==> config.mk <==
export PLATFORM = asap7
export DESIGN_NAME = fetch_stage_flat
export DESIGN_NICKNAME = d
export VERILOG_FILES = /design/src/rtl/fetch_stage_if.sv /design/src/rtl/fetch_stage.sv /design/src/flat_wrapper.sv
export SDC_FILE = /design/constraint.sdc
export NUM_CORES = 1
export LEC_CHECK = 0
export ABC_AREA = 1
export BUFFER_PORTS_ARGS = -buffer_cell BUFx4_ASAP7_75t_R
export CORE_UTILIZATION = 40
export CORNER = WC
export DETAILED_ROUTE_END_ITERATION = 16
export GPL_TIMING_DRIVEN = 0
export PLACE_DENSITY_LB_ADDON = 0.12
export SETUP_SLACK_MARGIN = 2.0
export SYNTH_ARGS = -nofsm -noshare
export SYNTH_HDL_FRONTEND = slang
export SYNTH_SLANG_ARGS = --single-unit
==> constraint.sdc <==
# times in ps, capacitances in fF
create_clock -name clk_i -period 517 [get_ports clk_i]
set_input_delay 155.1 -clock clk_i [delete_from_list [all_inputs] [get_ports clk_i]]
set_output_delay 155.1 -clock clk_i [all_outputs]
set_load 5 [all_outputs]
==> src/rtl/fetch_stage_if.sv <==
// Instruction-cache request/ready bus between the fetch stage (master) and the cache (slave).
`default_nettype none

interface fetch_stage_if;
   logic        imem_req_o;
   logic [31:0] imem_addr_o;
   logic        imem_ready_i;
   logic [31:0] imem_rdata_i;

   modport master (
      output imem_req_o,
      output imem_addr_o,
      input  imem_ready_i,
      input  imem_rdata_i
   );

   modport slave (
      input  imem_req_o,
      input  imem_addr_o,
      output imem_ready_i,
      output imem_rdata_i
   );
endinterface

`default_nettype wire

==> src/rtl/fetch_stage.sv <==
// Fetch stage: owns the PC, issues I-cache requests, holds returned words under stall
// and parks redirects that arrive while a cache access is still outstanding.
`default_nettype none

module fetch_stage #(
   parameter logic [31:0] RESET_PC = 32'h0000_0000
) (
   input  logic                 clk_i,
   input  logic                 rst_ni,
   input  logic                 stall_f_i,
   input  logic                 redirect_i,
   input  logic [31:0]          redirect_pc_i,
   fetch_stage_if.master        imem,
   output logic [31:0]          pc_plus_4_f_o,
   output logic [31:0]          instr_f_o,
   output logic                 instr_valid_f_o,
   output logic                 imem_stall_o
);

   typedef enum logic [1:0] {
      ST_FETCH   = 2'd0,
      ST_HOLD    = 2'd1,
      ST_DISCARD = 2'd2
   } state_t;

   state_t      r_state;
   state_t      w_state_nxt;
   logic [31:0] r_pc;
   logic [31:0] w_pc_nxt;
   logic [31:0] r_hold_instr;
   logic [31:0] w_hold_nxt;
   logic [31:0] r_target;
   logic [31:0] w_target_nxt;

   logic [31:0] w_pc_plus4;
   logic [31:0] w_redir_pc;
   logic        w_req;
   logic [31:0] w_instr;
   logic        w_valid;
   logic        w_stall;

   assign w_pc_plus4 = r_pc + 32'd4;
   assign w_redir_pc = {redirect_pc_i[31:2], 2'b00};

   always_ff @(posedge clk_i or negedge rst_ni) begin
      if (!rst_ni) begin
         r_state      <= ST_FETCH;
         r_pc         <= RESET_PC;
         r_hold_instr <= 32'h0;
         r_target     <= 32'h0;
      end else begin
         r_state      <= w_state_nxt;
         r_pc         <= w_pc_nxt;
         r_hold_instr <= w_hold_nxt;
         r_target     <= w_target_nxt;
      end
   end

   always_comb begin
      w_state_nxt  = r_state;
      w_pc_nxt     = r_pc;
      w_hold_nxt   = r_hold_instr;
      w_target_nxt = r_target;
      w_req        = 1'b0;
      w_instr      = 32'h0;
      w_valid      = 1'b0;
      w_stall      = 1'b0;
      case (r_state)
         ST_FETCH: begin
            w_req   = 1'b1;
            w_stall = ~imem.imem_ready_i;
            if (imem.imem_ready_i) begin
               w_instr = imem.imem_rdata_i;
               w_valid = 1'b1;
               if (redirect_i) begin
                  w_pc_nxt = w_redir_pc;
               end else if (stall_f_i) begin
                  w_hold_nxt  = imem.imem_rdata_i;
                  w_state_nxt = ST_HOLD;
               end else begin
                  w_pc_nxt = w_pc_plus4;
               end
            end else if (redirect_i) begin
               // Address must stay put until the pending access completes.
               w_target_nxt = w_redir_pc;
               w_state_nxt  = ST_DISCARD;
            end
         end
         ST_HOLD: begin
            w_instr = r_hold_instr;
            w_valid = 1'b1;
            if (redirect_i) begin
               w_pc_nxt    = w_redir_pc;
               w_state_nxt = ST_FETCH;
            end else if (!stall_f_i) begin
               w_pc_nxt    = w_pc_plus4;
               w_state_nxt = ST_FETCH;
            end
         end
         ST_DISCARD: begin
            w_req   = 1'b1;
            w_stall = 1'b1;
            if (imem.imem_ready_i) begin
               w_pc_nxt    = redirect_i ? w_redir_pc : r_target;
               w_state_nxt = ST_FETCH;
            end else if (redirect_i) begin
               w_target_nxt = w_redir_pc;
            end
         end
         default: begin
            w_state_nxt = ST_FETCH;
         end
      endcase
   end

   // Reset forces the handshake quiet immediately, abandoning any in-flight request.
   assign imem.imem_req_o  = w_req & rst_ni;
   assign imem.imem_addr_o = r_pc;
   assign pc_plus_4_f_o    = w_pc_plus4;
   assign instr_f_o        = rst_ni ? w_instr : 32'h0;
   assign instr_valid_f_o  = w_valid & rst_ni;
   assign imem_stall_o     = w_stall & rst_ni;

endmodule

`default_nettype wire

==> src/flat_wrapper.sv <==
// flat-port wrapper written by rule: the top's interface ports become plain ports
module fetch_stage_flat 
#(
   parameter logic [31:0] RESET_PC = 32'h0000_0000
)
  (clk_i, rst_ni, stall_f_i, redirect_i, redirect_pc_i, pc_plus_4_f_o, instr_f_o, instr_valid_f_o, imem_stall_o, imem_imem_req_o, imem_imem_addr_o, imem_imem_ready_i, imem_imem_rdata_i);
  fetch_stage_if imem_i ();
  input  logic clk_i;
  input  logic rst_ni;
  input  logic stall_f_i;
  input  logic redirect_i;
  input  logic [31:0] redirect_pc_i;
  output logic [31:0] pc_plus_4_f_o;
  output logic [31:0] instr_f_o;
  output logic instr_valid_f_o;
  output logic imem_stall_o;
  output wire logic [$bits(imem_i.imem_req_o)-1:0] imem_imem_req_o;
  output wire logic [$bits(imem_i.imem_addr_o)-1:0] imem_imem_addr_o;
  input wire logic [$bits(imem_i.imem_ready_i)-1:0] imem_imem_ready_i;
  input wire logic [$bits(imem_i.imem_rdata_i)-1:0] imem_imem_rdata_i;
  assign imem_imem_req_o = imem_i.imem_req_o;
  assign imem_imem_addr_o = imem_i.imem_addr_o;
  assign imem_i.imem_ready_i = imem_imem_ready_i;
  assign imem_i.imem_rdata_i = imem_imem_rdata_i;
  fetch_stage #(.RESET_PC(RESET_PC)) u_core (.clk_i(clk_i), .rst_ni(rst_ni), .stall_f_i(stall_f_i), .redirect_i(redirect_i), .redirect_pc_i(redirect_pc_i), .imem(imem_i), .pc_plus_4_f_o(pc_plus_4_f_o), .instr_f_o(instr_f_o), .instr_valid_f_o(instr_valid_f_o), .imem_stall_o(imem_stall_o));
endmodule
==> impl_metrics.env, run 1 <==
export IMPL_relSlewSlack=0.544
export IMPL_vdd_drop_max_mv=2.49
export IMPL_finalHoldViolCount=0
export IMPL_cts_buffer_depth=2
export IMPL_critPathKind="flip-flop to output port"
export IMPL_end_kind="output port"
export IMPL_worstPathBufferInverterCount=2
export IMPL_cts_root_buf="BUFx4"
export IMPL_cp_top_family="simple AND/OR/NAND/NOR gates"
export IMPL_fillCellCount=1380
export IMPL_vias=8257
export IMPL_cts_sinks=98
export IMPL_leakagePower_uw=1.68
export IMPL_maxCapViolCount=0
export IMPL_synth_area_top_cells="DFFASRHQNx1 38%, AND2x2 8.4%, AO21x1 5.6%"
export IMPL_slowest_stage="DFFASRHQNx1"
export IMPL_drc_errors=0
export IMPL_finalWorstSetupSlack_ps=-131
export IMPL_cts_hold_buffers=0
export IMPL_rsz0062_at_grt="yes"
export IMPL_power_density_nw_per_um2=5180
export IMPL_wirelength_um=2660
export IMPL_layoutNonFillerInstCount=1263
export IMPL_numCtsBuffers=9
export IMPL_tns_ps=-5376
export IMPL_m2_length_um=912
export IMPL_drive_gt1_frac=0.478
export IMPL_startpoint_type="flip-flop"
export IMPL_synth_cells=756
export IMPL_die_area_um2=311
export IMPL_area_growth_synth_to_final_pct=45.4
export IMPL_hp_class="primary input to asynchronous set/reset pin"
export IMPL_finalCritPeriodShare=1.25
export IMPL_initial_core_util=0.408
export IMPL_setup_viol=61
export IMPL_row_count=57
export IMPL_pin_count=168
export IMPL_synth_top_area_frac=0.379
export IMPL_grt_pass1_wl_um=4090
export IMPL_ys_async_sr_fraction=1.00
export IMPL_cp_arrival_ps=493
export IMPL_overflow=0
export IMPL_die_x_um=17.6
export IMPL_io_buffers=165
export IMPL_drt_iter0_drc=85
export IMPL_status="complete, but fails checks"
export IMPL_tightest_slew_ps=146
export IMPL_synth_main_ff_cell="DFFASRHQNx1"
export IMPL_diodes=0
export IMPL_core_um2=240
export IMPL_crit_top_cell="NOR2x1"
export IMPL_clk_pin_slew_ps=47
export IMPL_synth_warning_count=1
export IMPL_worstPathRequired_ps=362
export IMPL_nets=1213
export IMPL_routedWlPerCell_um=2.11
export IMPL_grt_pass1_vias=7890
export IMPL_fin_crit_ps=648
export IMPL_syn_mean_instance_area_um2=0.130
export IMPL_path_cells="NOR2x1 > NAND2x1 > NOR2x1 > NAND2x2 > INVx3 > AOI21x1 > OR2x2 > BUFx6f"
export IMPL_tritoncts="built"
export IMPL_fin_skew_ps=8.04
export IMPL_netlist_area_um2=97.9
export IMPL_grt_use_total=0.105
export IMPL_hpwl_um=1940
export IMPL_synth_most_common_cell="INVx1"
export IMPL_yosys_area_top_type="DFFASRHQNx1"
export IMPL_fmax_ghz=1.54
export IMPL_wl_m3_um=1400
export IMPL_place_congestion=0.575
export IMPL_slowest_delay_ps=113
export IMPL_ys_ff_latch=98
export IMPL_synth_lib_cells_used_distinct=27
export IMPL_dieHeight_um=17.6
export IMPL_violations="negative setup slack"
export IMPL_crit_fanout=4
export IMPL_clock_latency_ps=99
export IMPL_htreeDepth=3
export IMPL_drt_pass1_iter_count=4
export IMPL_final_antenna_net_count=0
export IMPL_wl_m4_um=273
export IMPL_avgViaCountPerCell=6.54
export IMPL_final_max_slew_viol_count=0
export IMPL_grt_max_degree=25
export IMPL_seq_area_frac_synth=0.379
export IMPL_dp_cells=1134
export IMPL_synth_commonest_cells="111 x INVx1, 98 x DFFASRHQNx1, 94 x AND2x2"
export IMPL_holdWs_ps=35.1
-- where the power goes --
part	switching [µW]	internal, µW
Combinational	219	199
Sequential	21.2	194
Clock	62.7	40.4
-- per-layer routing --
layer	part of all wire	GRT usage	up-vias
M7	0	0	-
M6	0	0	0
M5	0.029	0.0213	0
M4	0.10	0.0404	87
M3	0.53	0.229	462
M2	0.34	0.220	4559
M1	-	-	3149
-- cell usage in the layout (no fill, tap or decap), types with 2 or more instances in the layout --
cell,netlist,final
BUFx2,58,119
TIEHIx1,1,98
XOR2x2,15,15
AND3x4,0,2
BUFx3,7,35
AO32x1,36,36
INVx3,0,4
BUFx4,0,113
AOI211x1,2,2
BUFx8,0,3
OA211x2,2,2
INVx2,0,4
OA21x2,16,16
NAND2x1,60,40
NOR2x2,5,16
AND2x4,0,26
AND3x1,33,31
BUFx6f,0,77
OR2x2,8,8
NAND3x1,8,8
INVx1,111,104
AO21x1,63,63
AOI21x1,34,34
AO31x2,2,2
OAI21x1,13,13
NOR3x1,6,5
AOI221x1,26,26
NOR2x1,50,39
NAND2x2,5,25
BUFx16f,0,3
AND2x2,94,68
BUFx4f,0,3
DFFASRHQNx1,98,98
-- final cells by class --
class / instances / area (µm²) / area share
clock inverters: 4 / 0.612 / 0.00430
plain buffers: 63 / 5.10 / 0.0358
repair buffers: 281 / 30.7 / 0.216
inverters: 111 / 5.00 / 0.0351
flip-flops and latches: 98 / 37.1 / 0.261
tie cells: 98 / 4.29 / 0.0301
well taps: 114 / 3.32 / 0.0234
clock buffers: 12 / 1.34 / 0.00942
multi-input cells: 482 / 54.8 / 0.385
-- kinds of logic (layout without fill, tap and decap cells) --
logic type             count (synthesis)  in the layout  share of synthesized area
XOR/XNOR                              15             15                     0.0246
flip-flops                            98             98                      0.379
buffers and inverters                176            471                     0.0990
other                                  1             98                   0.000447
AND/OR/NAND/NOR                      271            272                      0.259
AO/OA/AOI/OAI                        195            195                      0.238
-- stage by stage --
step                power [µW]  setup slack [ps]  utilization  cell area, µm²
floorplan                  463             -55.7            -             103
global placement           559              -178        0.512             123
detailed placement         562              -118        0.515             124
CTS                        724              -142        0.580             139
global route               763              -151        0.593             142
finish                     738              -131        0.593             142
-- what timing repair did --
item / 4_1_cts / 5_1_grt
cloned: 8 / 0
resized for setup: 189 / 39
setup endpoints to repair: 63 / 76
setup buffers: 85 / 27
pin swaps: 71 / 43
-- path summary, 6_finish.rpt --
kind                            depth (start not counted)                          to  slack, ps                        start
worst min register to register                          1          u_core.r_target[0]         87           u_core.r_target[0]
worst min-delay path                                    1         u_core.r_target[17]         35                       rst_ni
max in group asynchronous                               4  u_core.imem.imem_addr_o[0]        349                       rst_ni
min in group clk_i                                      1          u_core.r_target[0]         87           u_core.r_target[0]
worst max-delay path                                    8           pc_plus_4_f_o[29]       -131  u_core.imem.imem_addr_o[13]
worst max register to register                          8  u_core.imem.imem_addr_o[3]         33            u_core.r_state[0]
-- flip-flops by register name, indices dropped and copies added (netlist names) --
register / count
u_core.r_hold_instr: 32
u_core.imem.imem_addr_o: 32
u_core.r_state: 2
u_core.r_target: 32
No activity file was read; power rests on OpenSTA's default activity.
==> run 2, diff against run 1 <==
CORE_UTILIZATION = 30   (was 40)
==> run 2 against run 1 <==
- the flow still finishes with violations (negative setup slack)
- clock skew rose by 0.22 ps
- fmax fell by 1.4%
- sequential power barely moved
- core utilization fell by 16 points
- largest cell class unchanged
- worst hold slack improved by 23 ps
- register-to-register slack got worse by 13 ps
- largest power group unchanged
- non-clock buffer count fell by 21
- critical path depth fell by 1
- combinational power fell by 2%
- final cell count fell by 0.24%
- total power fell by 1.2%
==> impl_metrics.env, run 2 (synthesis results as in run 1) <==
export IMPL_initial_core_util=0.305
export IMPL_power_density_nw_per_um2=5210
export IMPL_grt_use_total=0.0833
export IMPL_cp_arrival_ps=503
export IMPL_layoutNonFillerInstCount=1260
export IMPL_drt_pass1_iter_count=4
export IMPL_setup_viol=63
export IMPL_violations="negative setup slack"
export IMPL_die_x_um=20.1
export IMPL_final_common_cell="BUFx4"
export IMPL_holdWs_ps=58.1
export IMPL_maxCapViolCount=0
export IMPL_grt_pass1_wl_um=4230
export IMPL_drc_errors=0
export IMPL_rsz0062_at_grt="yes"
export IMPL_startpoint_type="flip-flop"
export IMPL_dieHeight_um=20.1
export IMPL_cts_buffer_depth=2
export IMPL_internal_power_uw=430
export IMPL_finalCritPeriodShare=1.27
export IMPL_reg2reg_depth=10
export IMPL_power_frac_comb=0.561
export IMPL_clk_pin_slew_ps=44
export IMPL_fin_skew_ps=8.26
export IMPL_final_antenna_net_count=0
export IMPL_vias=8021
export IMPL_p_switching_uw=298
export IMPL_routedWlPerCell_um=2.18
export IMPL_fin_crit_ps=658
export IMPL_htreeDepth=3
export IMPL_pin_count=168
export IMPL_pwr_share_clk=0.142
export IMPL_cts_sinks=98
export IMPL_numCtsBuffers=9
export IMPL_dp_cells=1152
export IMPL_grt_max_degree=40
export IMPL_avgViaCountPerCell=6.37
export IMPL_wirelength_um=2750
export IMPL_fin_area_um2=140
export IMPL_end_kind="output port"
export IMPL_startpoint="u_core.imem.imem_addr_o[2]"
export IMPL_grt_pass1_vias=7630
export IMPL_overflow=0
export IMPL_mostFrequentLayoutCells="113 x BUFx4, 107 x INVx1, 106 x BUFx2"
export IMPL_place_congestion=0.543
export IMPL_crit_fanout=6
export IMPL_finalWorstSetupSlack_ps=-141
export IMPL_clock_latency_ps=101
export IMPL_worstPathRequired_ps=362
export IMPL_place_ws_ps=-94.0
export IMPL_power_frac_seq=0.296
export IMPL_switching_share=0.409
export IMPL_drt_iter0_drc=113
export IMPL_row_count=66
export IMPL_post_dp_cell_area_um2=124
export IMPL_fmax_ghz=1.52
export IMPL_leakagePower_uw=1.63
export IMPL_die_area_um2=403
export IMPL_relSlewSlack=0.634
export IMPL_tightest_slew_ps=117
export IMPL_ff2ff_setup_slack_ps=20
export IMPL_cts_root_buf="BUFx4"
export IMPL_vdd_drop_max_mv=1.29
export IMPL_hpwl_um=2070
export IMPL_tritoncts="built"
export IMPL_hp_class="primary input to asynchronous set/reset pin"
export IMPL_core_um2=321
export IMPL_critPathKind="flip-flop to output port"
export IMPL_nets=1192
export IMPL_drive_gt1_frac=0.459
export IMPL_final_max_slew_viol_count=0
export IMPL_r2r_end="u_core.imem.imem_addr_o[31]"
export IMPL_diodes=0
export IMPL_area_growth_synth_to_final_pct=42.9
export IMPL_io_buffers=165
export IMPL_endpoint="pc_plus_4_f_o[27]"
export IMPL_reg2reg_from="u_core.r_state[0]"
export IMPL_status="complete, but fails checks"
export IMPL_finalHoldViolCount=0
-- run 2: per-layer routing --
layer | track usage | vias up | routed length (µm) | part of all wire
M1 | - | 3107 | - | -
M2 | 0.190 | 4450 | 1110 | 0.41
M3 | 0.165 | 373 | 1320 | 0.48
M4 | 0.0278 | 91 | 203 | 0.074
M5 | 0.0248 | 0 | 106 | 0.039
M6 | 0 | 0 | 0 | 0
M7 | 0 | - | 0 | 0
-- run 2: how the worst min path moves through the flow --
stage                             from                      end  slack, ps  depth (start not counted)
finish                          rst_ni  u_core.r_hold_instr[17]         58                          1
global route                    rst_ni  u_core.r_hold_instr[17]         51                          1
global placement    u_core.r_target[0]       u_core.r_target[0]         88                          1
CTS                             rst_ni  u_core.r_hold_instr[17]         57                          1
floorplan           u_core.r_target[0]       u_core.r_target[0]         83                          1
detailed placement  u_core.r_target[1]       u_core.r_target[1]         87                          1
-- run 2: area by class of cell --
type,instances,area (µm²)
inverters,111,4.94
tie cells,98,4.29
repair buffers,259,28.4
well taps,132,3.85
flip-flops and latches,98,37.1
plain buffers,64,5.32
fillers,1793,181
clock inverters,3,0.262
multi-input cells,482,54.2
clock buffers,13,1.44
-- run 2: critical path, stage by stage, from the launching register on --
cell	delay [ps]
DFFASRHQNx1	119
NOR2x2	33
NAND2x2	34
NOR2x2	47
AND2x2	52
AOI21x1	23
OR2x2	41
BUFx4	48
-- run 2: through the flow --
step	total power (µW)	util	TNS, ps
global route	758	0.435	-6916
CTS	710	0.425	-6162
finish	729	0.435	-5682
detailed placement	564	0.387	-3466
global placement	562	0.384	-6886
floorplan	463	-	-719
-- run 2: timing repair --
| action | 4_1_cts | 5_1_grt |
|---|---|---|
| gates resized for setup | 182 | 45 |
| endpoints found under the setup margin | 62 | 73 |
| gates cloned | 4 | 0 |
| hold buffers | 0 | 0 |
| setup buffers | 62 | 29 |
| pin swaps | 54 | 33 |
-- run 2: power by group through the flow --
stage / Combinational [µW] / Sequential, µW / Clock (µW)
floorplan: 239 / 224 / 0
global placement: 334 / 228 / 0
detailed placement: 336 / 228 / 0
CTS: 388 / 216 / 106
global route: 428 / 218 / 112
finish: 409 / 216 / 104
==> run 3, diff against run 2 <==
ABC_AREA = unset   (was 1)
RECOVER_POWER = 50   (was unset)
SETUP_SLACK_MARGIN = 20.0   (was 2.0)
==> run 3 against run 2 <==
- critical endpoint is now pc_plus_4_f_o[19]
- combinational power is 24% lower
- highest routed layer unchanged
- sequential share of layout area is 1.8 points higher
- synthesized cell count is 9.4% lower
- area after synthesis is 6.6% lower
- the flow still finishes with violations (negative setup slack)
==> impl_metrics.env, run 3 <==
export IMPL_cts_root_buf="BUFx4"
export IMPL_startpoint_type="flip-flop"
export IMPL_hpwl_um=2070
export IMPL_drt_pass1_iter_count=4
export IMPL_synth_top_area_frac=0.406
export IMPL_finalHoldViolCount=0
export IMPL_vias=8026
export IMPL_critPathKind="flip-flop to output port"
export IMPL_ys_ff_latch=98
export IMPL_crit_fanout=8
export IMPL_numCtsBuffers=9
export IMPL_grt_use_total=0.0917
export IMPL_syn_mean_instance_area_um2=0.133
export IMPL_area_growth_synth_to_final_pct=43.1
export IMPL_pin_count=168
export IMPL_seq_area_frac_synth=0.406
export IMPL_finalWorstSetupSlack_ps=-227
export IMPL_fin_skew_ps=9.64
export IMPL_wirelength_um=2910
export IMPL_finalCritPeriodShare=1.44
export IMPL_grt_pass1_wl_um=4330
export IMPL_netlist_area_um2=91.4
export IMPL_htreeDepth=3
export IMPL_worstPathRequired_ps=362
export IMPL_avgViaCountPerCell=6.86
export IMPL_final_antenna_net_count=0
export IMPL_vdd_drop_max_mv=1.03
export IMPL_power_density_nw_per_um2=4810
export IMPL_leakagePower_uw=1.57
export IMPL_dieHeight_um=19.5
export IMPL_r2r_end="u_core.imem.imem_addr_o[15]"
export IMPL_synth_area_top_cells="DFFASRHQNx1 41%, NOR2x1 7.8%, AO21x1 7.3%"
export IMPL_multi_input_area_um2=47.3
export IMPL_diodes=0
export IMPL_mostFrequentLayoutCells="109 x BUFx4, 98 x DFFASRHQNx1, 98 x TIEHIx1"
export IMPL_final_core_util=0.436
export IMPL_synth_most_common_cell="DFFASRHQNx1"
export IMPL_layoutNonFillerInstCount=1170
export IMPL_drc_errors=0
export IMPL_initial_core_util=0.304
export IMPL_fmax_ghz=1.34
export IMPL_io_buffers=164
export IMPL_rsz0062_at_grt="yes"
export IMPL_synth_lib_cells_used_distinct=34
export IMPL_overflow=0
export IMPL_synth_main_ff_cell="DFFASRHQNx1"
export IMPL_grt_max_degree=38
export IMPL_relSlewSlack=0.168
export IMPL_routedWlPerCell_um=2.49
export IMPL_reg2reg_from="u_core.imem.imem_addr_o[12]"
export IMPL_ys_async_sr_fraction=1.00
export IMPL_row_count=64
export IMPL_status="complete, but fails checks"
export IMPL_fillCellCount=1655
export IMPL_clock_latency_ps=101
export IMPL_drt_iter0_drc=228
export IMPL_end_kind="output port"
export IMPL_grt_pass1_vias=7311
export IMPL_synth_commonest_cells="98 x DFFASRHQNx1, 82 x NOR2x1, 80 x INVx1"
export IMPL_setup_viol=70
export IMPL_hp_class="primary input to asynchronous set/reset pin"
export IMPL_maxCapViolCount=0
export IMPL_cts_sinks=98
export IMPL_die_x_um=19.5
export IMPL_regArea_um2=37.1
export IMPL_tightest_slew_ps=266
export IMPL_tritoncts="built"
export IMPL_place_congestion=0.551
export IMPL_synth_warning_count=1
export IMPL_core_um2=300
export IMPL_tns_ps=-8863
export IMPL_die_area_um2=379
export IMPL_final_common_cell="BUFx4"
export IMPL_dp_cells=1076
export IMPL_fin_crit_ps=744
export IMPL_clk_pin_slew_ps=45
export IMPL_ff2ff_setup_slack_ps=-59
export IMPL_drive_gt1_frac=0.430
export IMPL_cp_arrival_ps=589
export IMPL_yosys_area_top_type="DFFASRHQNx1"
export IMPL_synth_cells=685
export IMPL_reg2reg_depth=10
export IMPL_final_max_slew_viol_count=0
export IMPL_violations="negative setup slack"
export IMPL_power_uw=630
export IMPL_nets=1108
export IMPL_cts_buffer_depth=2
export IMPL_holdWs_ps=76.0
==> run 3: repair_timing <==
item	4_1_cts	5_1_grt
pin swaps	46	39
gates resized for setup	220	42
hold buffers	0	0
setup buffers	44	34
setup endpoints to repair	76	87
gates cloned	6	1
==> run 3: worst max path at each step <==
stage / start / to
floorplan: u_core.imem.imem_addr_o[2] / pc_plus_4_f_o[20]
global placement: rst_ni / instr_f_o[2]
detailed placement: u_core.imem.imem_addr_o[3] / pc_plus_4_f_o[20]
CTS: u_core.imem.imem_addr_o[2] / pc_plus_4_f_o[19]
global route: u_core.imem.imem_addr_o[4] / pc_plus_4_f_o[19]
finish: u_core.imem.imem_addr_o[12] / pc_plus_4_f_o[19]
==> run 3: cells by family (layout without fill, tap and decap cells) <==
logic type / Yosys count / in the layout / synth area share
compound gates: 200 / 200 / 0.243
xor+xnor: 22 / 22 / 0.0386
buf+inv: 139 / 398 / 0.0871
flops: 98 / 98 / 0.406
other cells: 1 / 98 / 0.000478
simple gates: 225 / 226 / 0.224
==> run 3: layer usage <==
| metal | GRT usage | vias up | wire (µm) |
|---|---|---|---|
| M7 | 0 | - | 0 |
| M6 | 0 | 0 | 0 |
| M5 | 0.0257 | 0 | 98 |
| M4 | 0.0237 | 86 | 238 |
| M3 | 0.176 | 466 | 1370 |
| M2 | 0.224 | 4499 | 1210 |
| M1 | - | 2975 | - |
==> run 3: metrics by stage <==
stage / setup WS (ps) / cell area [µm²]
2_1_floorplan: -139 / 96.5
3_5_place_dp: -168 / 118
6_report: -227 / 131
4_1_cts: -240 / 129
3_3_place_gp: -176 / 117
5_1_grt: -244 / 131
==> run 3: worst max-delay path, stage by stage (launching register included) <==
cell and delay (ps):
DFFASRHQNx1 124, OR4x1 83, OR4x2 97, OR4x1 76, BUFx6f 35, XNOR2x2 44, BUFx6f 28
==> run 3: area by class of cell <==
class / instances / area share
plain buffers: 56 / 0.0463
repair buffers: 248 / 0.209
multi-input cells: 448 / 0.361
inverters: 80 / 0.0275
clock buffers: 10 / 0.00836
clock inverters: 4 / 0.00267
tie cells: 98 / 0.0328
well taps: 128 / 0.0285
flip-flops and latches: 98 / 0.284
==> run 3: where the power goes <==
group / internal (µW) / switching, µW
clock network: 33.0 / 62.5
logic: 157 / 152
registers: 189 / 34.0
